==> src/rtl/mux_rr_arbiter.sv <==
// Round-robin select controller for a shared N:1 mux channel.
// Grants are held for up to MAX_HOLD accepted transfers, then a one-cycle idle gap.
module mux_rr_arbiter #(
  parameter int N        = 4,
  parameter int W        = 1,
  parameter int MAX_HOLD = 4
) (
  input  logic                    clk,
  input  logic                    reset,
  input  logic [N-1:0]            req,
  input  logic [N*W-1:0]          data_in,
  input  logic                    ready,
  output logic [N-1:0]            grant,
  output logic [$clog2(N)-1:0]    sel,
  output logic                    valid,
  output logic [W-1:0]            s,
  output logic                    busy
);

  localparam int SW = $clog2(N);
  localparam int CW = $clog2(MAX_HOLD + 1);

  typedef enum logic {S_IDLE, S_GRANT} state_t;

  state_t          r_state;
  logic [N-1:0]    r_grant;
  logic [SW-1:0]   r_sel;
  logic            r_busy;
  logic [SW-1:0]   r_ptr;
  logic [CW-1:0]   r_cnt;

  state_t          w_state_next;
  logic [N-1:0]    w_grant_next;
  logic [SW-1:0]   w_sel_next;
  logic            w_busy_next;
  logic [SW-1:0]   w_ptr_next;
  logic [CW-1:0]   w_cnt_next;

  logic [SW-1:0]   w_winner;
  logic [SW-1:0]   w_idx;
  logic            w_valid;
  logic            w_xfer;
  logic            w_last_beat;
  logic [W-1:0]    w_slot [N];

  genvar gi;
  generate
    for (gi = 0; gi < N; gi++) begin : g_slot
      assign w_slot[gi] = data_in[gi*W +: W];
    end
  endgenerate

  // Descending scan so the lowest offset from r_ptr is the last (winning) assignment.
  always_comb begin
    w_winner = r_ptr;
    w_idx    = r_ptr;
    for (int k = N - 1; k >= 0; k--) begin
      w_idx = r_ptr + SW'(k);
      if (req[w_idx]) begin
        w_winner = w_idx;
      end
    end
  end

  assign w_valid     = r_busy & req[r_sel];
  assign w_xfer      = w_valid & ready;
  assign w_last_beat = w_xfer && (r_cnt == CW'(MAX_HOLD - 1));

  always_comb begin
    w_state_next = r_state;
    w_grant_next = r_grant;
    w_sel_next   = r_sel;
    w_busy_next  = r_busy;
    w_ptr_next   = r_ptr;
    w_cnt_next   = r_cnt;
    case (r_state)
      S_IDLE: begin
        if (|req) begin
          w_state_next = S_GRANT;
          w_sel_next   = w_winner;
          w_grant_next = N'(1) << w_winner;
          w_busy_next  = 1'b1;
          w_cnt_next   = '0;
        end
      end
      S_GRANT: begin
        // Release wins over a final-beat count update; owner drops to lowest priority.
        if (!req[r_sel] || w_last_beat) begin
          w_state_next = S_IDLE;
          w_grant_next = '0;
          w_busy_next  = 1'b0;
          w_cnt_next   = '0;
          w_ptr_next   = r_sel + SW'(1);
        end else if (w_xfer) begin
          w_cnt_next = r_cnt + CW'(1);
        end
      end
      default: begin
        w_state_next = S_IDLE;
      end
    endcase
  end

  always_ff @(posedge clk or posedge reset) begin
    if (reset) begin
      r_state <= S_IDLE;
      r_grant <= '0;
      r_sel   <= '0;
      r_busy  <= 1'b0;
      r_ptr   <= '0;
      r_cnt   <= '0;
    end else begin
      r_state <= w_state_next;
      r_grant <= w_grant_next;
      r_sel   <= w_sel_next;
      r_busy  <= w_busy_next;
      r_ptr   <= w_ptr_next;
      r_cnt   <= w_cnt_next;
    end
  end

  assign grant = r_grant;
  assign sel   = r_sel;
  assign busy  = r_busy;
  assign valid = w_valid;
  assign s     = w_valid ? w_slot[r_sel] : '0;

endmodule
==> config.mk <==
export PLATFORM = asap7
export DESIGN_NAME = mux_rr_arbiter
export DESIGN_NICKNAME = d
export VERILOG_FILES = /design/src/rtl/mux_rr_arbiter.sv
export SDC_FILE = /design/constraint.sdc
export NUM_CORES = 1
export LEC_CHECK = 0
export BUFFER_PORTS_ARGS = -buffer_cell BUFx2_ASAP7_75t_R
export CORE_MARGIN = 2
export CORE_UTILIZATION = 47
export CORNER = TC
export CTS_BUF_LIST = BUFx2_ASAP7_75t_R BUFx4_ASAP7_75t_R BUFx8_ASAP7_75t_R
export DETAILED_ROUTE_END_ITERATION = 10
export PLACE_DENSITY = 0.74
export SLEW_MARGIN = 20
export SYNTH_ARGS = -nofsm -noshare
export SYNTH_HDL_FRONTEND = slang
export SYNTH_SLANG_ARGS = --single-unit
==> constraint.sdc <==
# times in ps, capacitances in fF
create_clock -name clk -period 260 [get_ports clk]
set_clock_uncertainty 20 [all_clocks]
set_input_delay 39 -clock clk [delete_from_list [all_inputs] [get_ports clk]]
set_output_delay 39 -clock clk [all_outputs]
set_load 2 [all_outputs]
==> results of run 1 <==
layout by cell type, fill, tap and decap left out, drive strengths merged:
cell type   n
AND2        2
AND3        2
AND4        1
AO21        3
AO22        1
AO221       2
AO32        1
AOI21       1
AOI22       1
BUF        39
DFFASRHQN  13
INV        23
NAND2       9
NOR2        4
NOR3        1
OA21        7
OA211       4
OA31        1
OAI21       3
OAI22       4
OR2         1
OR3         4
OR4         1
OR5         2
TIEHI      13
XNOR2       1
per-stage QoR:
step                      setup WS (ps)  power [mW]
after global routing              -60.1       0.440
after detailed placement          -4.99       0.370
after CTS                         -48.6       0.420
after floorplan                   -1.99       0.302
after global placement            -5.36       0.368
final                             -48.5       0.421
power by group through the flow:
stage | Sequential, mW | Combinational [mW] | Clock [mW]
2_1_floorplan | 0.114 | 0.189 | 0
3_3_place_gp | 0.112 | 0.255 | 0
3_5_place_dp | 0.113 | 0.257 | 0
4_1_cts | 0.112 | 0.273 | 0.0348
5_1_grt | 0.114 | 0.288 | 0.0377
6_report | 0.112 | 0.276 | 0.0344
cell usage after synthesis:
master	count	area, µm²
XNOR2x2_ASAP7_75t_R	1	0.160
OR2x2_ASAP7_75t_R	1	0.0875
AO22x2_ASAP7_75t_R	1	0.146
OA31x2_ASAP7_75t_R	1	0.219
INVx1_ASAP7_75t_R	22	0.962
AO32x1_ASAP7_75t_R	1	0.117
AND2x2_ASAP7_75t_R	1	0.0875
OA21x2_ASAP7_75t_R	7	0.714
INVx2_ASAP7_75t_R	1	0.0583
OAI22x1_ASAP7_75t_R	4	0.583
AND3x1_ASAP7_75t_R	2	0.175
AO221x1_ASAP7_75t_R	2	0.292
TIEHIx1_ASAP7_75t_R	1	0.0437
OR5x1_ASAP7_75t_R	2	0.233
NAND2x1_ASAP7_75t_R	9	0.787
NOR2x1_ASAP7_75t_R	4	0.350
AO21x1_ASAP7_75t_R	3	0.262
OA211x2_ASAP7_75t_R	4	0.467
BUFx3_ASAP7_75t_R	1	0.0875
AND4x1_ASAP7_75t_R	1	0.102
BUFx6f_ASAP7_75t_R	1	0.146
OR4x1_ASAP7_75t_R	1	0.102
OR3x1_ASAP7_75t_R	4	0.350
DFFASRHQNx1_ASAP7_75t_R	13	4.93
AND2x4_ASAP7_75t_R	1	0.146
NOR3x1_ASAP7_75t_R	1	0.160
AOI22x1_ASAP7_75t_R	1	0.146
OAI21x1_ASAP7_75t_R	3	0.350
AOI21x1_ASAP7_75t_R	1	0.117
cell families after synthesis:
| family | count (synthesis) |
|---|---|
| other | 1 |
| and+or+nand+nor | 27 |
| AOI/OAI and AO/OA | 28 |
| DFF | 13 |
| buffers and inverters | 25 |
| xor gates and xnor gates | 1 |
state kept, by name, indices dropped and copies added, names as in the netlist:
name	count
grant	4
r_cnt	3
r_ptr	2
sel	2
busy	1
r_state	1
routing by layer:
| metal | track usage, % | share of wire, % | vias to the layer above |
|---|---|---|---|
| M1 | - | - | 405 |
| M2 | 7.91 | 37 | 528 |
| M3 | 6.82 | 47 | 64 |
| M4 | 2.12 | 12 | 12 |
| M5 | 1.29 | 3.2 | 0 |
| M6 | 0 | 0 | 0 |
| M7 | 0 | 0 | - |
final timing paths:
kind                                       from                   end  slack [ps]  cells after the start
min reg2reg                grant[0]$_DFFE_PP0P_  grant[0]$_DFFE_PP0P_          36                      1
min                                       reset  r_cnt[2]$_DFFE_PP0P_          16                      3
min in group clk                         req[3]  grant[1]$_DFFE_PP0P_          29                      5
max reg2reg                  sel[0]$_DFFE_PP0P_  r_cnt[2]$_DFFE_PP0P_         -26                      7
max                          sel[0]$_DFFE_PP0P_                     s         -49                      6
max in group asynchronous                 reset    sel[0]$_DFFE_PP0P_         179                      3
worst register-to-register path, stage by stage (launching register included):
cell and delay (ps):
DFFASRHQNx1_ASAP7_75t_R 65, BUFx6f_ASAP7_75t_R 24, NAND2x1_ASAP7_75t_R 9, OA211x2_ASAP7_75t_R 38, BUFx3_ASAP7_75t_R 22, OR3x1_ASAP7_75t_R 43
OAI21x1_ASAP7_75t_R 24, OA21x2_ASAP7_75t_R 26
final cells by class:
type / count / area (µm²)
Inverter: 23 / 1.02
Timing Repair Buffer: 35 / 2.84
Sequential cell: 13 / 4.93
Multi-Input combinational cell: 56 / 6.15
Tie cell: 13 / 0.569
Tap cell: 36 / 1.05
Clock buffer: 4 / 0.292
Fill cell: 148 / 7.81
timing repair:
action / 4_1_cts / 5_1_grt
endpoints found under the setup margin: 10 / 13
setup buffers: 3 / 1
gates resized for setup: 2 / 0
pin swaps: 11 / 8
hold buffers: 1 / 0
hold endpoints to repair: 9 / 0
gates cloned: 1 / 0
==> Flow_metrics.wiki, run 1 <==
{| class="wikitable"
! Metric !! Value
|-
| Final routed wire length divided by cell count || between 1 and 1.5 µm
|-
| Cell area power density || around 25000 nW/µm²
|-
| Hold violation total from the final report || 0
|-
| Placed instance area || between 15 and 20 µm²
|-
| Final Critical Period || 309 ps
|-
| Max Clock Freq || between 3000 and 4000 MHz
|-
| Sum of net half-perimeters after detailed placement || slightly above 200 µm
|-
| Top fanout value on the critical path || 5
|-
| Max incr delay on CP || 65 ps
|-
| Synthesized-area fraction occupied by and/or/nand/nor cells || 20.8%
|-
| Fin area || 16.9 µm²
|-
| Routed wire length on M3 || 119 µm
|-
| Worst path arrival time || 250 ps
|-
| Pin slew with the least headroom to its limit || ~110 ps
|-
| Number of top-level pins || 20
|-
| Final count of pins violating max slew || 0
|-
| Grt ovf || 0
|-
| FP Rows || 18
|-
| RePlAce Congestion || about 0.52
|-
| Num CTS Buffers || 3
|-
| Endpoints failing setup || 13
|-
| Routed via count divided by cell count || 5.61
|-
| Net switching power of the design || 0.173 mW
|-
| Post-synthesis sequential area ratio || between 30% and 40%
|-
| Slowest stage cell on the critical path || DFFASRHQNx1_ASAP7_75t_R
|-
| Adder-cell share of the synthesized area || 0%
|-
| Number of detailed-route iterations in the first pass || 3
|-
| Average instance area after synthesis || 0.130 µm²
|-
| Clock insertion delay at the later pin of the skew report || 41 ps
|-
| Final period utilization || 119%
|-
| Total inserted antenna cells || 0
|-
| CTS Sinks || 13
|-
| Leakage component of the power || 11.3 nW
|-
| Clock transition time at the flip-flop clock pins of the worst setup and hold paths || ~24 ps
|-
| Clock network fraction of total power || 8.2%
|-
| Parity-gate share of the synthesized area counting xor and xnor cells || 1.30%
|-
| Status || finished, violations left
|-
| Cell count after placement || between 150 and 200
|-
| Synth-to-layout area growth || 36.2%
|-
| Synthesized cell area || 12.4 µm²
|-
| Number of distinct library cells after synthesis || 29
|-
| Sequence of cells on the critical path || BUFx6f > NAND2x1 > OA211x2 > OR5x1 > INVx1 > BUFx3
|-
| Hold/Removal Path Class || in -> async
|-
| Overall die height || 9.13 µm
|-
| Largest delay contributor family on the critical path || flip-flops
|-
| Max VDD drop || 9.89 mV
|-
| GR Util All Layers || 3.71%
|-
| Setup TNS || -317 ps
|-
| Endpoint class of the critical path || output port
|-
| Utilization after layout || 68.3%
|-
| Data required time at the worst endpoint || around 200 ps
|-
| M4 wire length || 30 µm
|-
| Setup WS post-layout || -48.5 ps
|-
| Unrepaired setup endpoints after global routing || true
|-
| Final routed DRC violation total || 0
|-
| CTS tree || done
|-
| Complex-gate fraction of the synthesized area || 27.6%
|-
| Synth Register Bits || 13
|-
| Relative slew slack || 65.3%
|-
| Share of power burned in registers || between 20% and 30%
|-
| Count of buffering cells on the critical path with inverters included || 3
|-
| Die area || 83.4 µm²
|-
| Vias in the first global route || 918
|-
| Number of design-rule violations left by the first detailed-router iteration || 27
|-
| Fin cells || 180
|-
| Buffers from clock root to sink, at most || 2
|-
| Max-cap violations || 0
|-
| Maximum number of pins on one net before global-route repair || 14
|-
| Clock tree root driver cell || BUFx2_ASAP7_75t_R
|-
| Main combinational cell family by area after synthesis || compound AO/OA/AOI/OAI gates
|-
| Warnings from Yosys || 1
|-
| Switching Fraction || approximately two fifths
|-
| Routed length on M2 || roughly 94 µm
|-
| First-pass GRT wire length || 415 µm
|-
| Power share of the combinational group || 65.4%
|-
| Proportion of layout cells with a drive suffix above 1 || 39.6%
|-
| Synthesized netlist cell count || 95
|-
| Final wirelength || approximately 250 µm
|-
| Violations in the final reports || negative setup slack
|-
| WHS || 15.6 ps
|-
| Effective utilization at floorplan || roughly 50%
|-
| Chip Width || 9.13 µm
|-
| Core Region || 24.7 µm²
|-
| Setup CP Type || reg -> out
|-
| Internal power summed over all cells || 0.248 mW
|-
| Port Buf Inserts || 19
|-
| Number of nets with antenna violations after detailed routing || 0
|-
| Number of levels the H-tree was split into || 1
|-
| Fin nets || 156
|-
| Number of vias in the routed layout || 1009
|-
| Launching element type of the critical path || flip-flop
|}
Power figures use the tool's default switching activity.
==> run 2, diff against run 1 <==
--- a/config.mk
+++ b/config.mk
@@ -6,12 +6,11 @@
 export NUM_CORES = 1
 export LEC_CHECK = 0
 export BUFFER_PORTS_ARGS = -buffer_cell BUFx2_ASAP7_75t_R
-export CORE_MARGIN = 2
 export CORE_UTILIZATION = 47
 export CORNER = TC
 export CTS_BUF_LIST = BUFx2_ASAP7_75t_R BUFx4_ASAP7_75t_R BUFx8_ASAP7_75t_R
 export DETAILED_ROUTE_END_ITERATION = 10
-export PLACE_DENSITY = 0.74
+export PLACE_DENSITY = 0.82
 export SLEW_MARGIN = 20
 export SYNTH_ARGS = -nofsm -noshare
 export SYNTH_HDL_FRONTEND = slang
==> Flow_metrics.wiki, run 2 (same netlist as run 1, synthesis figures left out) <==
{| class="wikitable"
! Metric !! Value
|-
| Number of levels the H-tree was split into || 1 (unchanged)
|-
| Core Region || 24.7 µm² (unchanged)
|-
| Final routed DRC violation total || 0 (unchanged)
|-
| Synth-to-layout area growth || 39.6%
|-
| WHS || 16.1 ps (+0.499 ps)
|-
| Switching Fraction || 40.2% (-0.89 points)
|-
| Leakage component of the power || 12.1 nW (+7.0%)
|-
| Maximum number of pins on one net before global-route repair || 14 (unchanged)
|-
| Overall die height || 7.13 µm (-22%)
|-
| Effective utilization at floorplan || 50.2% (unchanged)
|-
| Number of top-level pins || 20 (unchanged)
|-
| Utilization after layout || 70.0% (+1.7 points)
|-
| Grt ovf || 0 (unchanged)
|-
| Path depth of the worst reg2reg path || 8 (+1)
|-
| Proportion of layout cells with a drive suffix above 1 || 41.1% (+1.5 points)
|-
| Power share of the combinational group || 66.7% (+1.3 points)
|-
| Final period utilization || 121% (+2.4 points)
|-
| Hold violation total from the final report || 0 (unchanged)
|-
| Vias in the first global route || 1015 (+11%)
|-
| Fin nets || 158 (+1.3%)
|-
| Violations in the final reports || negative setup slack
|-
| Port Buf Inserts || 19 (unchanged)
|-
| Sum of net half-perimeters after detailed placement || 186 µm (-9.1%)
|-
| Cell area power density || 25400 nW/µm² (+1.5%)
|-
| First-pass GRT wire length || 430 µm (+3.6%)
|-
| Max incr delay on CP || 68 ps (+3 ps)
|-
| Endpoint class of the critical path || output port
|-
| Fin cells || 182 (+1.1%)
|-
| Clock network fraction of total power || 7.8% (-0.4 points)
|-
| Largest delay contributor family on the critical path || flip-flops
|-
| Data required time at the worst endpoint || 201 ps (about the same)
|-
| Setup CP Type || reg -> out
|-
| Buffers from clock root to sink, at most || 2 (unchanged)
|-
| GR Util All Layers || 6.55% (+2.8 points)
|-
| Num CTS Buffers || 3 (unchanged)
|-
| Pin slew with the least headroom to its limit || 111 ps (-0.365 ps)
|-
| Chip Width || 7.13 µm (-22%)
|-
| Clock transition time at the flip-flop clock pins of the worst setup and hold paths || 24 ps (about the same)
|-
| Total inserted antenna cells || 0 (unchanged)
|-
| Slowest stage cell on the critical path || DFFASRHQNx1_ASAP7_75t_R
|-
| Endpoints failing setup || 14 (+1)
|-
| Worst path arrival time || 256 ps (+6 ps)
|-
| Number of design-rule violations left by the first detailed-router iteration || 1 (-96%)
|-
| Final Critical Period || 315 ps (+6.26 ps)
|-
| Status || finished, violations left
|-
| Cell count after placement || 170 (unchanged)
|-
| CTS tree || done
|-
| Setup TNS || -518 ps (-201 ps)
|-
| Max Clock Freq || 3180 MHz (-2.0%)
|-
| Number of detailed-route iterations in the first pass || 3 (unchanged)
|-
| Net switching power of the design || 0.176 mW (+1.8%)
|-
| Setup WS post-layout || -54.8 ps (-6.26 ps)
|-
| Share of power burned in registers || 25.6% (-0.9 points)
|-
| Max VDD drop || 9.38 mV (-5.1%)
|-
| Number of flip-flops in the largest register || 4 (unchanged)
|-
| Unrepaired setup endpoints after global routing || true
|-
| Final routed wire length divided by cell count || 1.37 µm (-2.3%)
|-
| Hold/Removal Path Class || in -> async
|-
| Most used cells in the layout excluding fill and tap cells || 23 x BUFx2_ASAP7_75t_R, 22 x INVx1_ASAP7_75t_R, 13 x DFFASRHQNx1_ASAP7_75t_R, 13 x TIEHIx1_ASAP7_75t_R, 13 x BUFx3_ASAP7_75t_R
|-
| FP Rows || 18 (unchanged)
|-
| Final wirelength || 250 µm (-1.2%)
|-
| Logic depth of the worst path, buffers included || 6 (unchanged)
|-
| Routed via count divided by cell count || 5.60 (about the same)
|-
| Number of nets with antenna violations after detailed routing || 0 (unchanged)
|-
| Final count of pins violating max slew || 0 (unchanged)
|-
| Launching element type of the critical path || flip-flop
|-
| Count of buffering cells on the critical path with inverters included || 3 (unchanged)
|-
| Max-cap violations || 0 (unchanged)
|-
| Clock tree root driver cell || BUFx2_ASAP7_75t_R
|-
| Internal power summed over all cells || 0.262 mW (+5.6%)
|-
| Top fanout value on the critical path || 5 (unchanged)
|-
| CTS Sinks || 13 (unchanged)
|-
| Commonest non-fill, non-tap cell in the layout || BUFx2_ASAP7_75t_R
|-
| Relative slew slack || 65.4% (+0.11 points)
|-
| Die area || 50.9 µm² (-39%)
|-
| Number of vias in the routed layout || 1020 (+1.1%)
|-
| Sequence of cells on the critical path || BUFx6f > NAND2x1 > OA211x2 > OR5x1 > INVx1 > BUFx3
|-
| Clock insertion delay at the later pin of the skew report || 41 ps (about the same)
|-
| RePlAce Congestion || 0.502 (-2.9%)
|}
## run 2: cell count changes in the layout (fill, tap and decap cells not counted)
cell	previous run	this run
BUFx6f_ASAP7_75t_R	1	5
BUFx3_ASAP7_75t_R	15	13
OR3x1_ASAP7_75t_R	4	3
OR3x2_ASAP7_75t_R	0	1
## run 2: worst reg2reg max path: stages (launching register included)
cell                     delay, ps
DFFASRHQNx1_ASAP7_75t_R         68
BUFx6f_ASAP7_75t_R              26
NAND2x1_ASAP7_75t_R             10
OA211x2_ASAP7_75t_R             38
BUFx6f_ASAP7_75t_R              20
BUFx6f_ASAP7_75t_R              17
OR3x2_ASAP7_75t_R               42
OAI21x1_ASAP7_75t_R             20
OA21x2_ASAP7_75t_R              26
## run 2: area by class of cell
class                      instances  area, µm²
fill                             139       7.39
tap                               36       1.05
inverter                          23       1.02
tie                               13      0.569
timing repair buffer              37       3.25
clock buffer                       4      0.292
sequential                        13       4.93
multi-input combinational         56       6.17
## run 2: stage by stage
stage          cell area, µm²  power, mW  setup slack (ps)
6_report                 17.3      0.439             -54.8
5_1_grt                  17.3      0.456             -61.7
4_1_cts                  17.3      0.437             -49.9
3_5_place_dp             16.0      0.368             -7.94
3_3_place_gp             16.0      0.365             -4.83
2_1_floorplan            12.9      0.302             -1.99
## run 2: metal layers
layer | GRT usage (%) | vias to the layer above | wire [µm]
M3 | 13.5 | 52 | 126
M5 | 1.94 | 0 | 7
M6 | 0 | 0 | 0
M7 | 0 | - | 0
M1 | - | 409 | -
M4 | 2.48 | 12 | 23
M2 | 13.9 | 547 | 93
## run 2: timing repair
action / CTS / global route
hold endpoints to repair: 9 / 0
gates cloned: 1 / 0
setup buffers: 6 / 0
resized for setup: 6 / 1
hold buffers: 1 / 0
pin swaps: 13 / 5
endpoints found under the setup margin: 11 / 14
## run 2: path summary, 6_finish.rpt
check / startpoint / to / slack [ps]
setup / recovery: sel[0]$_DFFE_PP0P_ / s / -55
hold / removal: reset / r_cnt[1]$_DFFE_PP0P_ / 16
setup reg to reg: sel[0]$_DFFE_PP0P_ / r_cnt[2]$_DFFE_PP0P_ / -42
hold reg to reg: grant[0]$_DFFE_PP0P_ / grant[0]$_DFFE_PP0P_ / 37
max in group asynchronous: reset / r_ptr[0]$_DFFE_PP0P_ / 179
min in group clk: req[3] / grant[1]$_DFFE_PP0P_ / 28
## run 2: power groups by stage
stage	logic (mW)	clock network (mW)	registers, mW
6_report	0.292	0.0340	0.112
2_1_floorplan	0.189	0	0.114
3_3_place_gp	0.252	0	0.112
5_1_grt	0.306	0.0369	0.114
4_1_cts	0.291	0.0346	0.112
3_5_place_dp	0.254	0	0.113
==> run 3, diff against run 2 <==
--- a/config.mk
+++ b/config.mk
@@ -8,7 +8,7 @@
 export BUFFER_PORTS_ARGS = -buffer_cell BUFx2_ASAP7_75t_R
 export CORE_UTILIZATION = 47
 export CORNER = TC
-export CTS_BUF_LIST = BUFx2_ASAP7_75t_R BUFx4_ASAP7_75t_R BUFx8_ASAP7_75t_R
+export CTS_BUF_LIST = BUFx4_ASAP7_75t_R BUFx8_ASAP7_75t_R
 export DETAILED_ROUTE_END_ITERATION = 10
 export PLACE_DENSITY = 0.82
 export SLEW_MARGIN = 20
==> Flow_metrics.wiki, run 3 (same netlist as run 1, synthesis figures left out) <==
{| class="wikitable"
! Metric !! Value
|-
| Core Region || 24.7 µm² (unchanged)
|-
| Pin slew with the least headroom to its limit || 110 ps (-0.866 ps)
|-
| Worst slack at placement || -7.94 ps (unchanged)
|-
| Share of power burned in registers || 24.5% (-1.1 points)
|-
| Top fanout value on the critical path || 5 (unchanged)
|-
| Leakage component of the power || 12.4 nW (+2.6%)
|-
| Max Clock Freq || 3110 MHz (-2.2%)
|-
| Worst path arrival time || 263 ps (+7 ps)
|-
| Hold/Removal Path Class || in -> async
|-
| Unrepaired setup endpoints after global routing || true
|-
| Fin nets || 158 (unchanged)
|-
| Relative slew slack || 65.7% (+0.27 points)
|-
| Final count of pins violating max slew || 0 (unchanged)
|-
| Power share of the combinational group || 65.2% (-1.5 points)
|-
| First-pass GRT wire length || 440 µm (+2.3%)
|-
| Status || finished, violations left
|-
| Overall die height || 7.13 µm (unchanged)
|-
| Number of top-level pins || 20 (unchanged)
|-
| Chip Width || 7.13 µm (unchanged)
|-
| Violations in the final reports || negative setup slack
|-
| Routed via count divided by cell count || 5.84 (+4.1%)
|-
| Clock network fraction of total power || 10.3% (+2.5 points)
|-
| Final period utilization || 124% (+2.7 points)
|-
| Switching Fraction || 39.7% (-0.43 points)
|-
| Grt ovf || 0 (unchanged)
|-
| CTS Sinks || 13 (unchanged)
|-
| Commonest non-fill, non-tap cell in the layout || INVx1_ASAP7_75t_R
|-
| Maximum number of pins on one net before global-route repair || 14 (unchanged)
|-
| Setup CP Type || reg -> out
|-
| M4 wire length || 23 µm (unchanged)
|-
| Port Buf Inserts || 19 (unchanged)
|-
| Final routed DRC violation total || 0 (unchanged)
|-
| Cell count after placement || 170 (unchanged)
|-
| Routed length on M2 || 97 µm (+4.3%)
|-
| Effective utilization at floorplan || 50.2% (unchanged)
|-
| Setup WS post-layout || -61.8 ps (-7.05 ps)
|-
| Most used cells in the layout excluding fill and tap cells || 22 x INVx1_ASAP7_75t_R, 19 x BUFx2_ASAP7_75t_R, 13 x DFFASRHQNx1_ASAP7_75t_R, 13 x TIEHIx1_ASAP7_75t_R, 13 x BUFx3_ASAP7_75t_R
|-
| Cell area power density || 26100 nW/µm² (+2.7%)
|-
| Data required time at the worst endpoint || 201 ps (about the same)
|-
| Final routed wire length divided by cell count || 1.45 µm (+5.6%)
|-
| Fin cells || 182 (unchanged)
|-
| Clock transition time at the flip-flop clock pins of the worst setup and hold paths || 18 ps (-5 ps)
|-
| Net switching power of the design || 0.181 mW (+3.0%)
|-
| Number of detailed-route iterations in the first pass || 2 (-1)
|-
| Final Critical Period || 322 ps (+7.05 ps)
|-
| FP Rows || 18 (unchanged)
|-
| Buffers from clock root to sink, at most || 2 (unchanged)
|-
| Sum of net half-perimeters after detailed placement || 186 µm (unchanged)
|-
| Number of flip-flops in the largest register || 4 (unchanged)
|-
| RePlAce Congestion || 0.502 (unchanged)
|-
| CTS tree || done
|-
| Endpoint class of the critical path || output port
|-
| Total inserted antenna cells || 0 (unchanged)
|-
| Internal power summed over all cells || 0.275 mW (+4.8%)
|-
| Register cell area after layout || 4.93 µm² (unchanged)
|-
| Number of vias in the routed layout || 1062 (+4.1%)
|-
| GR Util All Layers || 6.84% (+0.29 points)
|-
| Utilization after layout || 71.0% (+0.95 points)
|-
| Max-cap violations || 0 (unchanged)
|-
| Num CTS Buffers || 3 (unchanged)
|-
| Endpoints failing setup || 14 (unchanged)
|-
| Synth-to-layout area growth || 41.5%
|-
| Clock insertion delay at the later pin of the skew report || 49 ps (+8 ps)
|-
| Final wirelength || 264 µm (+5.6%)
|-
| Launching element type of the critical path || flip-flop
|-
| Routed wire length on M3 || 137 µm (+8.7%)
|-
| Number of design-rule violations left by the first detailed-router iteration || 16 (+15)
|-
| Max VDD drop || 10.1 mV (+7.8%)
|-
| Multi-input gate area in the final layout || 6.28 µm² (+1.9%)
|-
| Hold violation total from the final report || 0 (unchanged)
|-
| Clock tree root driver cell || BUFx4_ASAP7_75t_R
|-
| Fill cell instance count of the final layout || 135 (-2.9%)
|-
| WHS || 9.74 ps (-6.39 ps)
|-
| Number of levels the H-tree was split into || 1 (unchanged)
|-
| Proportion of layout cells with a drive suffix above 1 || 42.5% (+1.4 points)
|-
| Die area || 50.9 µm² (unchanged)
|-
| Number of nets with antenna violations after detailed routing || 0 (unchanged)
|-
| Vias in the first global route || 1017 (+0.20%)
|}
## run 3: cell count changes in the layout (fill, tap and decap cells not counted)
cell / change
NAND2x1_ASAP7_75t_R: -2
NAND2x2_ASAP7_75t_R: +2
BUFx2_ASAP7_75t_R: -4
BUFx4_ASAP7_75t_R: +4
## run 3: area by class of cell
cell class                      instances  area share [%]
Tap cell                               36            5.99
Inverter                               23            5.83
Clock buffer                            4            2.33
Timing Repair Buffer                   37            18.6
Sequential cell                        13            28.1
Tie cell                               13            3.25
Multi-Input combinational cell         56            35.9
## run 3: final timing paths
kind | from | to | slack, ps | depth (start not counted)
max | sel[0]$_DFFE_PP0P_ | s | -62 | 6
max in group asynchronous | reset | r_ptr[0]$_DFFE_PP0P_ | 187 | 3
max reg2reg | sel[0]$_DFFE_PP0P_ | r_cnt[2]$_DFFE_PP0P_ | -43 | 8
min in group clk | req[3] | grant[1]$_DFFE_PP0P_ | 23 | 5
min | reset | r_cnt[1]$_DFFE_PP0P_ | 10 | 3
min reg2reg | grant[0]$_DFFE_PP0P_ | grant[0]$_DFFE_PP0P_ | 37 | 1
## run 3: per-layer routing
metal	track usage, %	up-vias	share of wire [%]
M1	-	409	-
M2	14.0	583	37
M3	14.6	61	52
M4	2.65	9	8.7
M5	1.94	0	2.3
M6	0	0	0
M7	0	-	0
## run 3: what timing repair did
action	CTS	global route
gates resized for setup	6	3
endpoints found under the hold margin	13	0
cloned	1	0
setup endpoints to repair	11	14
setup buffers	6	0
hold buffers	1	0
pin swaps	13	6
## run 3: per-stage QoR
stage | power, mW | area (µm²) | setup TNS (ps)
floorplan | 0.302 | 12.9 | -5.00
global placement | 0.365 | 16.0 | -25.8
detailed placement | 0.368 | 16.0 | -59.5
CTS | 0.450 | 17.4 | -499
global route | 0.472 | 17.5 | -638
finish | 0.456 | 17.5 | -556
## run 3: power by group through the flow
stage / sequential, mW / combinational (mW) / clock (mW)
3_3_place_gp: 0.112 / 0.252 / 0
3_5_place_dp: 0.113 / 0.254 / 0
4_1_cts: 0.112 / 0.291 / 0.0465
2_1_floorplan: 0.114 / 0.189 / 0
5_1_grt: 0.114 / 0.309 / 0.0488
6_report: 0.112 / 0.298 / 0.0468
## run 3: worst max-delay path: stages, from the launching register on
cell                     delay [ps]
DFFASRHQNx1_ASAP7_75t_R          66
BUFx6f_ASAP7_75t_R               27
NAND2x2_ASAP7_75t_R               9
OA211x2_ASAP7_75t_R              38
OR5x1_ASAP7_75t_R                43
INVx1_ASAP7_75t_R                11
BUFx3_ASAP7_75t_R                19
